===== config.mk =====
export PLATFORM = ihp-sg13g2
export DESIGN_NAME = note_decoder_flat
export DESIGN_NICKNAME = d
export VERILOG_FILES = /design/src/rtl/note_decoder_pkg.sv /design/src/rtl/note_decoder_if.sv /design/src/rtl/note_decoder_meter.sv /design/src/rtl/note_decoder.sv /design/src/flat_wrapper.sv
export SDC_FILE = /design/constraint.sdc
export NUM_CORES = 1
export LEC_CHECK = 0
export ABC_AREA = 1
export BUFFER_PORTS_ARGS = -buffer_cell sg13g2_buf_2
export CELL_PAD_IN_SITES_DETAIL_PLACEMENT = 1
export CELL_PAD_IN_SITES_GLOBAL_PLACEMENT = 1
export CORE_UTILIZATION = 47
export CTS_BUF_LIST = sg13g2_buf_4
export CTS_CLUSTER_DIAMETER = 30
export CTS_CLUSTER_SIZE = 8
export DETAILED_ROUTE_END_ITERATION = 8
export PLACE_DENSITY_LB_ADDON = 0.05
export RECOVER_POWER = 50
export REMOVE_ABC_BUFFERS = 1
export SYNTH_ARGS = -nofsm -noshare
export SYNTH_HDL_FRONTEND = slang
export SYNTH_SLANG_ARGS = --single-unit

===== constraint.sdc =====
create_clock -name clk -period 3.7 [get_ports clk]
set_clock_uncertainty 0.1 [all_clocks]
set_input_delay 0.185 -clock clk [delete_from_list [all_inputs] [get_ports clk]]
set_output_delay 0.185 -clock clk [all_outputs]
set_load 0.005 [all_outputs]

===== src/rtl/note_decoder_pkg.sv =====
// Shared note codes, FSM states and the note period table for the tone decoder.
// Window bounds are computed with integer division so they match a hand calculation.
`timescale 1ns/1ps
package note_pkg;

  localparam int NUM_NOTES = 7;

  localparam logic [3:0] NOTE_DO   = 4'd0;
  localparam logic [3:0] NOTE_RE   = 4'd1;
  localparam logic [3:0] NOTE_MI   = 4'd2;
  localparam logic [3:0] NOTE_FA   = 4'd3;
  localparam logic [3:0] NOTE_SOL  = 4'd4;
  localparam logic [3:0] NOTE_LA   = 4'd5;
  localparam logic [3:0] NOTE_SI   = 4'd6;
  localparam logic [3:0] NOTE_NONE = 4'hF;

  // Note frequencies in tenths of a hertz, do..si.
  localparam int F10 [0:6] = '{2616, 2936, 3296, 3492, 3920, 4400, 4938};

  typedef enum logic [1:0] {
    ST_IDLE,
    ST_ARMED,
    ST_TRACK,
    ST_LOCKED
  } state_e;

  function automatic longint note_period(input longint clk_freq, input longint f10);
    return (clk_freq * 10) / f10;
  endfunction

  function automatic longint win_lo(input longint p, input longint tol_pct);
    return p - (p * tol_pct) / 100;
  endfunction

  function automatic longint win_hi(input longint p, input longint tol_pct);
    return p + (p * tol_pct) / 100;
  endfunction

endpackage


===== src/rtl/note_decoder_if.sv =====
// Result bus between the note decoder and the score/display logic.
`timescale 1ns/1ps
interface note_decoder_if #(
  parameter int CNT_W = 22
);
  logic             listen_en;
  logic [3:0]       note_code;
  logic             note_valid;
  logic             note_start;
  logic             note_end;
  logic [CNT_W-1:0] period_out;

  modport master (
    input  listen_en,
    output note_code, note_valid, note_start, note_end, period_out
  );

  modport slave (
    output listen_en,
    input  note_code, note_valid, note_start, note_end, period_out
  );
endinterface


===== src/rtl/note_decoder_meter.sv =====
// Synchronizes the tone line, detects rising edges and measures the period between them.
// The counter saturates, so a silent line keeps timeout asserted until the next edge.
`timescale 1ns/1ps
module tone_period_meter #(
  parameter int TIMEOUT_CYC = 2_000_000,
  parameter int CNT_W       = 22
) (
  input  logic             clk,
  input  logic             rst_n,
  input  logic             tone_in,
  input  logic             clear,
  output logic             rise,
  output logic [CNT_W-1:0] period,
  output logic             timeout,
  output logic [CNT_W-1:0] period_out
);

  localparam logic [CNT_W-1:0] TIMEOUT_V = CNT_W'(TIMEOUT_CYC);

  logic [1:0]       sync_q, sync_d;
  logic             prev_q, prev_d;
  logic [CNT_W-1:0] cnt_q, cnt_d;
  logic [CNT_W-1:0] period_out_q, period_out_d;

  always_comb begin
    sync_d       = {sync_q[0], tone_in};
    prev_d       = sync_q[1];
    rise         = sync_q[1] & ~prev_q;
    period       = (cnt_q == '1) ? cnt_q : cnt_q + 1'b1;
    timeout      = (cnt_q >= TIMEOUT_V);
    cnt_d        = cnt_q;
    period_out_d = period_out_q;
    if (clear) begin
      cnt_d        = '0;
      period_out_d = '0;
    end else if (rise) begin
      cnt_d        = '0;
      period_out_d = period;
    end else if (cnt_q != '1) begin
      cnt_d = cnt_q + 1'b1;
    end
  end

  always_ff @(posedge clk or negedge rst_n) begin
    if (!rst_n) begin
      sync_q       <= '0;
      prev_q       <= 1'b0;
      cnt_q        <= '0;
      period_out_q <= '0;
    end else begin
      sync_q       <= sync_d;
      prev_q       <= prev_d;
      cnt_q        <= cnt_d;
      period_out_q <= period_out_d;
    end
  end

  assign period_out = period_out_q;

endmodule


===== src/rtl/note_decoder.sv =====
// Classifies each measured tone period into do..si and locks a note after
// CONFIRM_CNT consecutive matching periods, with start/end pulses on lock changes.
`timescale 1ns/1ps
module note_decoder
  import note_pkg::*;
#(
  parameter int CLK_FREQ    = 100_000_000,
  parameter int TOL_PCT     = 2,
  parameter int CONFIRM_CNT = 4,
  parameter int TIMEOUT_CYC = 2_000_000,
  parameter int CNT_W       = 22
) (
  input  logic          clk,
  input  logic          rst_n,
  input  logic          tone_in,
  note_decoder_if.master bus
);

  localparam logic [3:0] CONFIRM_V = 4'(CONFIRM_CNT);

  logic             rise;
  logic             timeout;
  logic [CNT_W-1:0] period;
  logic [CNT_W-1:0] period_out;
  logic [3:0]       code;

  state_e     state_q, state_d;
  logic [3:0] cand_q, cand_d;
  logic [3:0] match_q, match_d;
  logic [3:0] note_code_q, note_code_d;
  logic       note_valid_q, note_valid_d;
  logic       note_start_q, note_start_d;
  logic       note_end_q, note_end_d;
  logic [3:0] match_new;

  tone_period_meter #(
    .TIMEOUT_CYC(TIMEOUT_CYC),
    .CNT_W      (CNT_W)
  ) u_meter (
    .clk       (clk),
    .rst_n     (rst_n),
    .tone_in   (tone_in),
    .clear     (~bus.listen_en),
    .rise      (rise),
    .period    (period),
    .timeout   (timeout),
    .period_out(period_out)
  );

  // Scanned from si down to do so that the lowest matching index wins.
  function automatic logic [3:0] classify(input logic [CNT_W-1:0] p);
    logic [3:0] res;
    longint     nom;
    res = NOTE_NONE;
    for (int i = NUM_NOTES - 1; i >= 0; i--) begin
      nom = note_period(longint'(CLK_FREQ), longint'(F10[i]));
      if (longint'(p) >= win_lo(nom, longint'(TOL_PCT)) &&
          longint'(p) <= win_hi(nom, longint'(TOL_PCT)))
        res = i[3:0];
    end
    return res;
  endfunction

  assign code = classify(period);

  always_comb begin
    state_d      = state_q;
    cand_d       = cand_q;
    match_d      = match_q;
    note_code_d  = note_code_q;
    note_valid_d = note_valid_q;
    note_start_d = 1'b0;
    note_end_d   = 1'b0;
    match_new    = 4'd1;
    if (!bus.listen_en || (timeout && state_q != ST_IDLE)) begin
      note_end_d   = (state_q == ST_LOCKED);
      state_d      = ST_IDLE;
      cand_d       = NOTE_NONE;
      match_d      = '0;
      note_code_d  = NOTE_NONE;
      note_valid_d = 1'b0;
    end else if (rise) begin
      case (state_q)
        ST_IDLE: state_d = ST_ARMED;
        ST_ARMED, ST_TRACK: begin
          if (code == NOTE_NONE) begin
            state_d = ST_ARMED;
            cand_d  = NOTE_NONE;
            match_d = '0;
          end else begin
            match_new = (code == cand_q) ? match_q + 4'd1 : 4'd1;
            cand_d    = code;
            if (match_new >= CONFIRM_V) begin
              state_d      = ST_LOCKED;
              match_d      = '0;
              note_code_d  = code;
              note_valid_d = 1'b1;
              note_start_d = 1'b1;
            end else begin
              state_d = ST_TRACK;
              match_d = match_new;
            end
          end
        end
        ST_LOCKED: begin
          if (code != note_code_q) begin
            note_end_d   = 1'b1;
            note_valid_d = 1'b0;
            note_code_d  = NOTE_NONE;
            cand_d       = code;
            state_d      = (code == NOTE_NONE) ? ST_ARMED : ST_TRACK;
            match_d      = (code == NOTE_NONE) ? 4'd0 : 4'd1;
          end
        end
        default: state_d = ST_IDLE;
      endcase
    end
  end

  always_ff @(posedge clk or negedge rst_n) begin
    if (!rst_n) begin
      state_q      <= ST_IDLE;
      cand_q       <= NOTE_NONE;
      match_q      <= '0;
      note_code_q  <= NOTE_NONE;
      note_valid_q <= 1'b0;
      note_start_q <= 1'b0;
      note_end_q   <= 1'b0;
    end else begin
      state_q      <= state_d;
      cand_q       <= cand_d;
      match_q      <= match_d;
      note_code_q  <= note_code_d;
      note_valid_q <= note_valid_d;
      note_start_q <= note_start_d;
      note_end_q   <= note_end_d;
    end
  end

  assign bus.note_code  = note_code_q;
  assign bus.note_valid = note_valid_q;
  assign bus.note_start = note_start_q;
  assign bus.note_end   = note_end_q;
  assign bus.period_out = period_out;

endmodule


===== src/flat_wrapper.sv =====
// flat-port wrapper written by rule: the top's interface ports become plain ports
module note_decoder_flat import note_pkg::*;
#(
  parameter int CLK_FREQ    = 100_000_000,
  parameter int TOL_PCT     = 2,
  parameter int CONFIRM_CNT = 4,
  parameter int TIMEOUT_CYC = 2_000_000,
  parameter int CNT_W       = 22
)
  (clk, rst_n, tone_in, bus_listen_en, bus_note_code, bus_note_valid, bus_note_start, bus_note_end, bus_period_out);
  note_decoder_if #(.CNT_W(CNT_W)) bus_i ();
  input  logic clk;
  input  logic rst_n;
  input  logic tone_in;
  input wire logic [$bits(bus_i.listen_en)-1:0] bus_listen_en;
  output wire logic [$bits(bus_i.note_code)-1:0] bus_note_code;
  output wire logic [$bits(bus_i.note_valid)-1:0] bus_note_valid;
  output wire logic [$bits(bus_i.note_start)-1:0] bus_note_start;
  output wire logic [$bits(bus_i.note_end)-1:0] bus_note_end;
  output wire logic [$bits(bus_i.period_out)-1:0] bus_period_out;
  assign bus_i.listen_en = bus_listen_en;
  assign bus_note_code = bus_i.note_code;
  assign bus_note_valid = bus_i.note_valid;
  assign bus_note_start = bus_i.note_start;
  assign bus_note_end = bus_i.note_end;
  assign bus_period_out = bus_i.period_out;
  note_decoder #(.CLK_FREQ(CLK_FREQ), .TOL_PCT(TOL_PCT), .CONFIRM_CNT(CONFIRM_CNT), .TIMEOUT_CYC(TIMEOUT_CYC), .CNT_W(CNT_W)) u_core (.clk(clk), .rst_n(rst_n), .tone_in(tone_in), .bus(bus_i));
endmodule

==> metrics.txt, run 1 <==
status complete, but fails checks; failing checks fanout limit, setup timing; vias in the first global route between 4000 and 5000; Yosys cell types 28; total power between 1000 and 1500 uW; IO Count 33; Least-Margin Pin Slew around 0.34 ns; Lkg Pwr 0.356 uW; total gr overflow 0; WHS about 0.10 ns; Worst setup EP type flip-flop; CP required 3.75 ns; Reg clk slew, reported paths 0.04 ns; Max rail drop VDD approximately 4.4 mV; min Tclk post-route about 3.8 ns; # fillers 1160; H-tree levels 4; Seq/Total Area, Yosys 41.0%; CTS Sinks a little over 60; Comb power frac about 6.6%; die area approximately 26000 um2; CTS tree done; via-per-instance ratio around 6.0; relative slew slack roughly 86%; Root Buffer buf_4; DP HPWL between 10000 and 15000 um; Mapped Avg Cell Area approximately 13 um2; routed length per instance roughly 26 um; Synth Register Bits 62; final period utilization 102%; Flop pwr share roughly 69%; register area between 3000 and 4000 um2; Clock power frac about 25%; Slew Limit Fails 0; initial drt markers 320; routed via count 4384; critical path's largest stage delay roughly 0.21 ns; antenna violations before repair 0; Area growth syn-to-layout 17.2%; Internal ~1100 uW; largest buffer count on any clock path 2; # port buffers 32; Die Y approximately 160 um; max-cap violations 0; largest net degree at the start of global routing 17; DRC Markers 0; CP max stage cell dfrbpq_2; worst hold path type reg2reg; ANT nets after route 0; Initial Util roughly half; Mapped Area roughly 7400 um2; placed cells 656; startpoint class of the critical path flip-flop; Pwr per Cell Area roughly 160 nW/um2; max-fanout violation count 1; first-pass GRT wire length roughly 28000 um; net switching power 233 uW; # Taps 0; Data arrival, critical path 3.83 ns; CORE AREA around 15000 um2; drt pass-1 iters 5; CTS Buf Count 17; final worst-path setup slack -0.0794 ns; fin cells a little over 700; routed wl Metal3 about 8200 um; ys flop type dfrbpq_1; Net count, final 729; n_diodes 0; Total GRT Usage a little under a tenth; WL final 19000 um; Die Width ~160 um; gp weighted congestion about 0.46; ratio of cells with drive above 1 in the final layout between 10% and 20%; CP dominant cell by count buf_1; crit-path max FO 4; Switching Share roughly 17%; Setup-failing EPs final 13; WS Path Type reg2reg; area of the multi-input gates approximately 3900 um2; worst skew pair latency a little under 0.3 ns; Fmax achieved 0.265 GHz; row cnt 32; Yosys warning count 1; Gate Count Post-Synth just under 600; Metal4 Wirelength 894 um; Final Hold Fails 0; Metal2 WL around 9700 um
==> layout by cell type, fill, tap and decap left out, types with 2 or more instances in the layout <==
cell type,Yosys,final
buf_4,5,21
dfrbpq_2,0,2
nand2_1,142,128
a21o_1,6,6
nand3_1,27,27
inv_2,1,3
nor2_2,6,10
o21ai_1,38,38
nor2b_2,2,2
a21oi_2,4,5
buf_8,1,3
nand2b_1,10,10
xor2_1,6,6
nor2_1,78,74
nor2b_1,12,12
and2_1,7,7
dlygate4sd3_1,0,2
nand4_1,17,17
nor3_2,10,11
xnor2_1,9,9
buf_2,1,13
inv_1,81,80
nand2_2,13,27
dfrbpq_1,62,60
or2_1,2,2
a21oi_1,27,26
buf_1,6,110
nor3_1,12,11
==> power groups by stage <==
stage	registers (uW)	clock network (uW)	logic [uW]
after floorplan	937	0	38.2
after global placement	937	0	82.6
after detailed placement	938	0	84.3
after CTS	927	341	86.7
after global routing	927	371	98.4
final	927	338	88.9
==> state kept, by name, indices dropped and copies added (netlist names) <==
signal,cells
u_core.bus.note_end,1
u_core.bus.note_valid,1
u_core.state_q,2
u_core.bus.note_code,4
u_core.u_meter.sync_q,2
u_core.cand_q,4
u_core.u_meter.prev_q,1
u_core.match_q,2
u_core.bus.note_start,1
u_core.u_meter.period_out,22
u_core.u_meter.cnt_q,22
==> cell usage after synthesis, drive strengths merged (6+ instances only) <==
| cell | count | share of area (%) |
|---|---|---|
| xor2 | 6 | 1.2 |
| nor3 | 22 | 3.7 |
| a21oi | 31 | 4.1 |
| nor2 | 84 | 8.5 |
| xnor2 | 9 | 1.8 |
| nand4 | 17 | 2.5 |
| nand3 | 27 | 3.3 |
| a21o | 6 | 1.0 |
| dfrbpq | 62 | 41 |
| o21ai | 38 | 4.7 |
| buf | 13 | 2.0 |
| nand2 | 155 | 16 |
| nor2b | 14 | 1.8 |
| nand2b | 10 | 1.2 |
| inv | 82 | 6.0 |
| and2 | 7 | 0.86 |
==> worst paths after layout <==
kind	start	slack (ns)	cells past startpoint	to
worst min register to register	u_core.u_meter.sync_q[0]	0.1	0	u_core.u_meter.sync_q[1]
min in group asynchronous	rst_n	0.41	2	u_core.u_meter.cnt_q[11]
worst max register to register	u_core.u_meter.cnt_q[1]	-0.08	34	u_core.cand_q[2]
max in group asynchronous	rst_n	2.10	6	u_core.cand_q[3]
worst max-delay path	u_core.u_meter.cnt_q[1]	-0.08	34	u_core.cand_q[2]
worst min-delay path	u_core.u_meter.sync_q[0]	0.1	0	u_core.u_meter.sync_q[1]
==> through the flow <==
step / area [um2] / setup TNS (ns) / util [%] / worst slack (ns)
3_5_place_dp: 7960 / -1.73 / 52.5 / -0.148
4_1_cts: 8280 / 0 / 54.7 / 0.0654
6_report: 8690 / -0.729 / 57.3 / -0.0794
2_1_floorplan: 7260 / -2.19 / - / -0.206
5_1_grt: 8690 / -4.03 / 57.3 / -0.332
3_3_place_gp: 7960 / 0 / 52.5 / 0.0160
==> worst max-delay path: cells and delay by family, from the launching register on <==
family	cells	cell delay, ns
AOI/OAI and AO/OA	4	0.38
xor gates and xnor gates	1	0.17
buffers and inverters	14	1.29
DFF	1	0.21
and+or+nand+nor	15	1.51
==> per-layer routing <==
layer	track usage (%)	part of all wire [%]	vias up
Metal4	0.0701	4.7	10
Metal5	0.150	0.84	-
Metal3	15.2	43	148
Metal1	-	-	2179
Metal2	22.6	51	2047
==> layout make-up <==
cell class,count,area share (%)
inverter,82,5.26
multi-input combinational,430,44.4
clock buffer,17,2.84
sequential,62,35.0
clock inverter,2,0.125
timing repair buffer,132,12.4
==> cell families after synthesis <==
kind of cell	after synthesis	synth area share, %
compound gates	75	9.77
simple gates	340	38.3
xor+xnor	15	2.94
flops	62	41.0
buf+inv	95	8.05
==> repair_timing <==
action / 4_1_cts / 5_1_grt
pin swaps: 1 / 16
setup buffers: 3 / 45
endpoints found under the setup margin: 13 / 15
hold buffers: 2 / 0
hold endpoints to repair: 2 / 0
gates resized for setup: 1 / 35
Note: power is estimated with default switching activity, not from simulation.
==> run 2, diff against run 1 <==
CTS_BUF_LIST = default   (was sg13g2_buf_4)
==> metrics.txt, run 2 (synthesis gave the netlist of run 1 again) <==
WS Path Type reg2reg; routed length per instance 25.5 um (-2.3%); Reg clk slew, reported paths 0.03 ns (about the same); worst skew pair latency 0.34 ns (+0.05 ns); net switching power 261 uW (+12%); max-cap violations 0 (unchanged); max-fanout violation count 1 (unchanged); Worst setup EP type flip-flop; Slew Limit Fails 0 (unchanged); DP HPWL 14000 um (unchanged); Internal 1280 uW (+14%); worst hold path type reg2reg; total gr overflow 0 (unchanged); Metal4 Wirelength 460 um (-49%); min Tclk post-route 3.49 ns (-0.292 ns); relative slew slack 86.6% (+0.11 points); H-tree levels 4 (unchanged); largest buffer count on any clock path 2 (unchanged); critical path's largest stage delay 0.21 ns (about the same); CTS Buf Count 17 (unchanged); failing checks fanout limit; Switching Share 16.9% (-0.29 points); first-pass GRT wire length 28200 um (+1.5%); drt pass-1 iters 4 (-1); antenna violations before repair 0 (unchanged); Clock power frac 34.1% (+9.1 points); CORE AREA 15200 um2 (unchanged); die area 25800 um2 (unchanged); Initial Util 48.9% (unchanged); Die Y 161 um (unchanged); via-per-instance ratio 5.98 (-1.0%); commonest non-fill, non-tap cell in the layout nand2_1; Total GRT Usage 9.46% (+0.17 points); final period utilization 94.2% (-7.9 points); Root Buffer buf_4; # port buffers 32 (unchanged); most frequent cells in the layout nand2_1 (138), buf_1 (86), inv_1 (83), nor2_1 (77), dfrbpq_1 (60); Pwr per Cell Area 180 nW/um2 (+16%); routed wl Metal3 8120 um (-0.85%); routed via count 4171 (-4.9%); ratio of cells with drive above 1 in the final layout 11.0% (-2.5 points); CP required 3.81 ns (+0.06 ns); Net count, final 701 (-3.8%); largest net degree at the start of global routing 17 (unchanged); gp weighted congestion 0.462 (unchanged); Flop pwr share 60.3% (-8.2 points); row cnt 32 (unchanged); status complete, but fails checks; CP max stage cell dfrbpq_1; initial drt markers 330 (+3.1%); WHS 0.0972 ns (-0.00271 ns); Area growth syn-to-layout 15.4%; Comb power frac 5.6% (-1.0 points); # Taps 0 (unchanged); Metal2 WL 9190 um (-5.4%); n_diodes 0 (unchanged); Lkg Pwr 0.373 uW (+4.8%); Max rail drop VDD 3.00 mV (-32%); Die Width 161 um (unchanged); Fmax achieved 0.287 GHz (+8.4%); IO Count 33 (unchanged); placed cells 656 (unchanged); Least-Margin Pin Slew 0.337 ns (-0.00264 ns); Final Hold Fails 0 (unchanged); CTS Sinks 62 (unchanged); startpoint class of the critical path flip-flop; CTS tree done; fin cells 697 (-3.9%); vias in the first global route 4326 (+0.42%); WL final 17800 um (-6.1%); Data arrival, critical path 3.59 ns (-0.24 ns); ANT nets after route 0 (unchanged); crit-path max FO 7 (+3); Setup-failing EPs final 0 (-13); DRC Markers 0 (unchanged)
==> run 2: changes by cell type in the layout (fill, tap and decap cells not counted), sizes merged <==
cell and change:
buf -28
==> run 2: layer usage <==
metal / GRT usage [%] / part of all wire, %
Metal4: 0.0350 / 2.6
Metal3: 15.7 / 46
Metal2: 23.0 / 52
Metal5: 0 / 0.20
==> run 2: power groups by stage <==
| stage | Combinational [uW] | Clock (uW) | Sequential [uW] |
|---|---|---|---|
| floorplan | 38.2 | 0 | 937 |
| global placement | 82.6 | 0 | 937 |
| detailed placement | 84.3 | 0 | 938 |
| CTS | 86.8 | 534 | 928 |
| global route | 96.2 | 565 | 929 |
| finish | 86.6 | 525 | 929 |
==> run 2: critical path: cells and delay by family (launching register included) <==
family / cells / cell delay, ns
xor+xnor: 1 / 0.12
compound gates: 2 / 0.13
flops: 1 / 0.21
buf+inv: 7 / 0.78
simple gates: 23 / 2.05
==> run 2: path summary, 6_finish.rpt <==
check	from	end	slack [ns]	cells after the start
hold reg to reg	u_core.u_meter.sync_q[0]	u_core.u_meter.sync_q[1]	0.1	0
max in group asynchronous	rst_n	u_core.bus.note_code[3]	2.15	6
setup / recovery	u_core.u_meter.cnt_q[3]	u_core.match_q[1]	0.21	33
hold / removal	u_core.u_meter.sync_q[0]	u_core.u_meter.sync_q[1]	0.1	0
min in group asynchronous	rst_n	u_core.u_meter.cnt_q[11]	0.36	2
setup reg to reg	u_core.u_meter.cnt_q[3]	u_core.match_q[1]	0.21	33
==> run 2: cell type report <==
cell class / count / area [um2]
clock buffer: 17 / 392
clock inverter: 2 / 10.9
fill: 1149 / 6600
inverter: 82 / 448
multi-input combinational: 430 / 3800
sequential: 62 / 3040
timing repair buffer: 104 / 856
==> run 2: what timing repair did <==
action,in CTS,in global routing
hold buffers,2,0
endpoints found under the hold margin,2,0
setup buffers,4,17
pin swaps,1,8
gates resized for setup,1,11
setup endpoints to repair,13,14
==> run 2: metrics by stage <==
stage | TNS (ns) | instance area (um2) | setup WS [ns] | total power, uW | utilization, %
5_1_grt | -0.729 | 8550 | -0.100 | 1590 | 56.4
3_3_place_gp | 0 | 7960 | 0.0160 | 1020 | 52.5
3_5_place_dp | -1.73 | 7960 | -0.148 | 1020 | 52.5
6_report | 0 | 8550 | 0.213 | 1540 | 56.4
2_1_floorplan | -2.19 | 7260 | -0.206 | 975 | -
4_1_cts | 0 | 8440 | 0.0687 | 1550 | 55.7
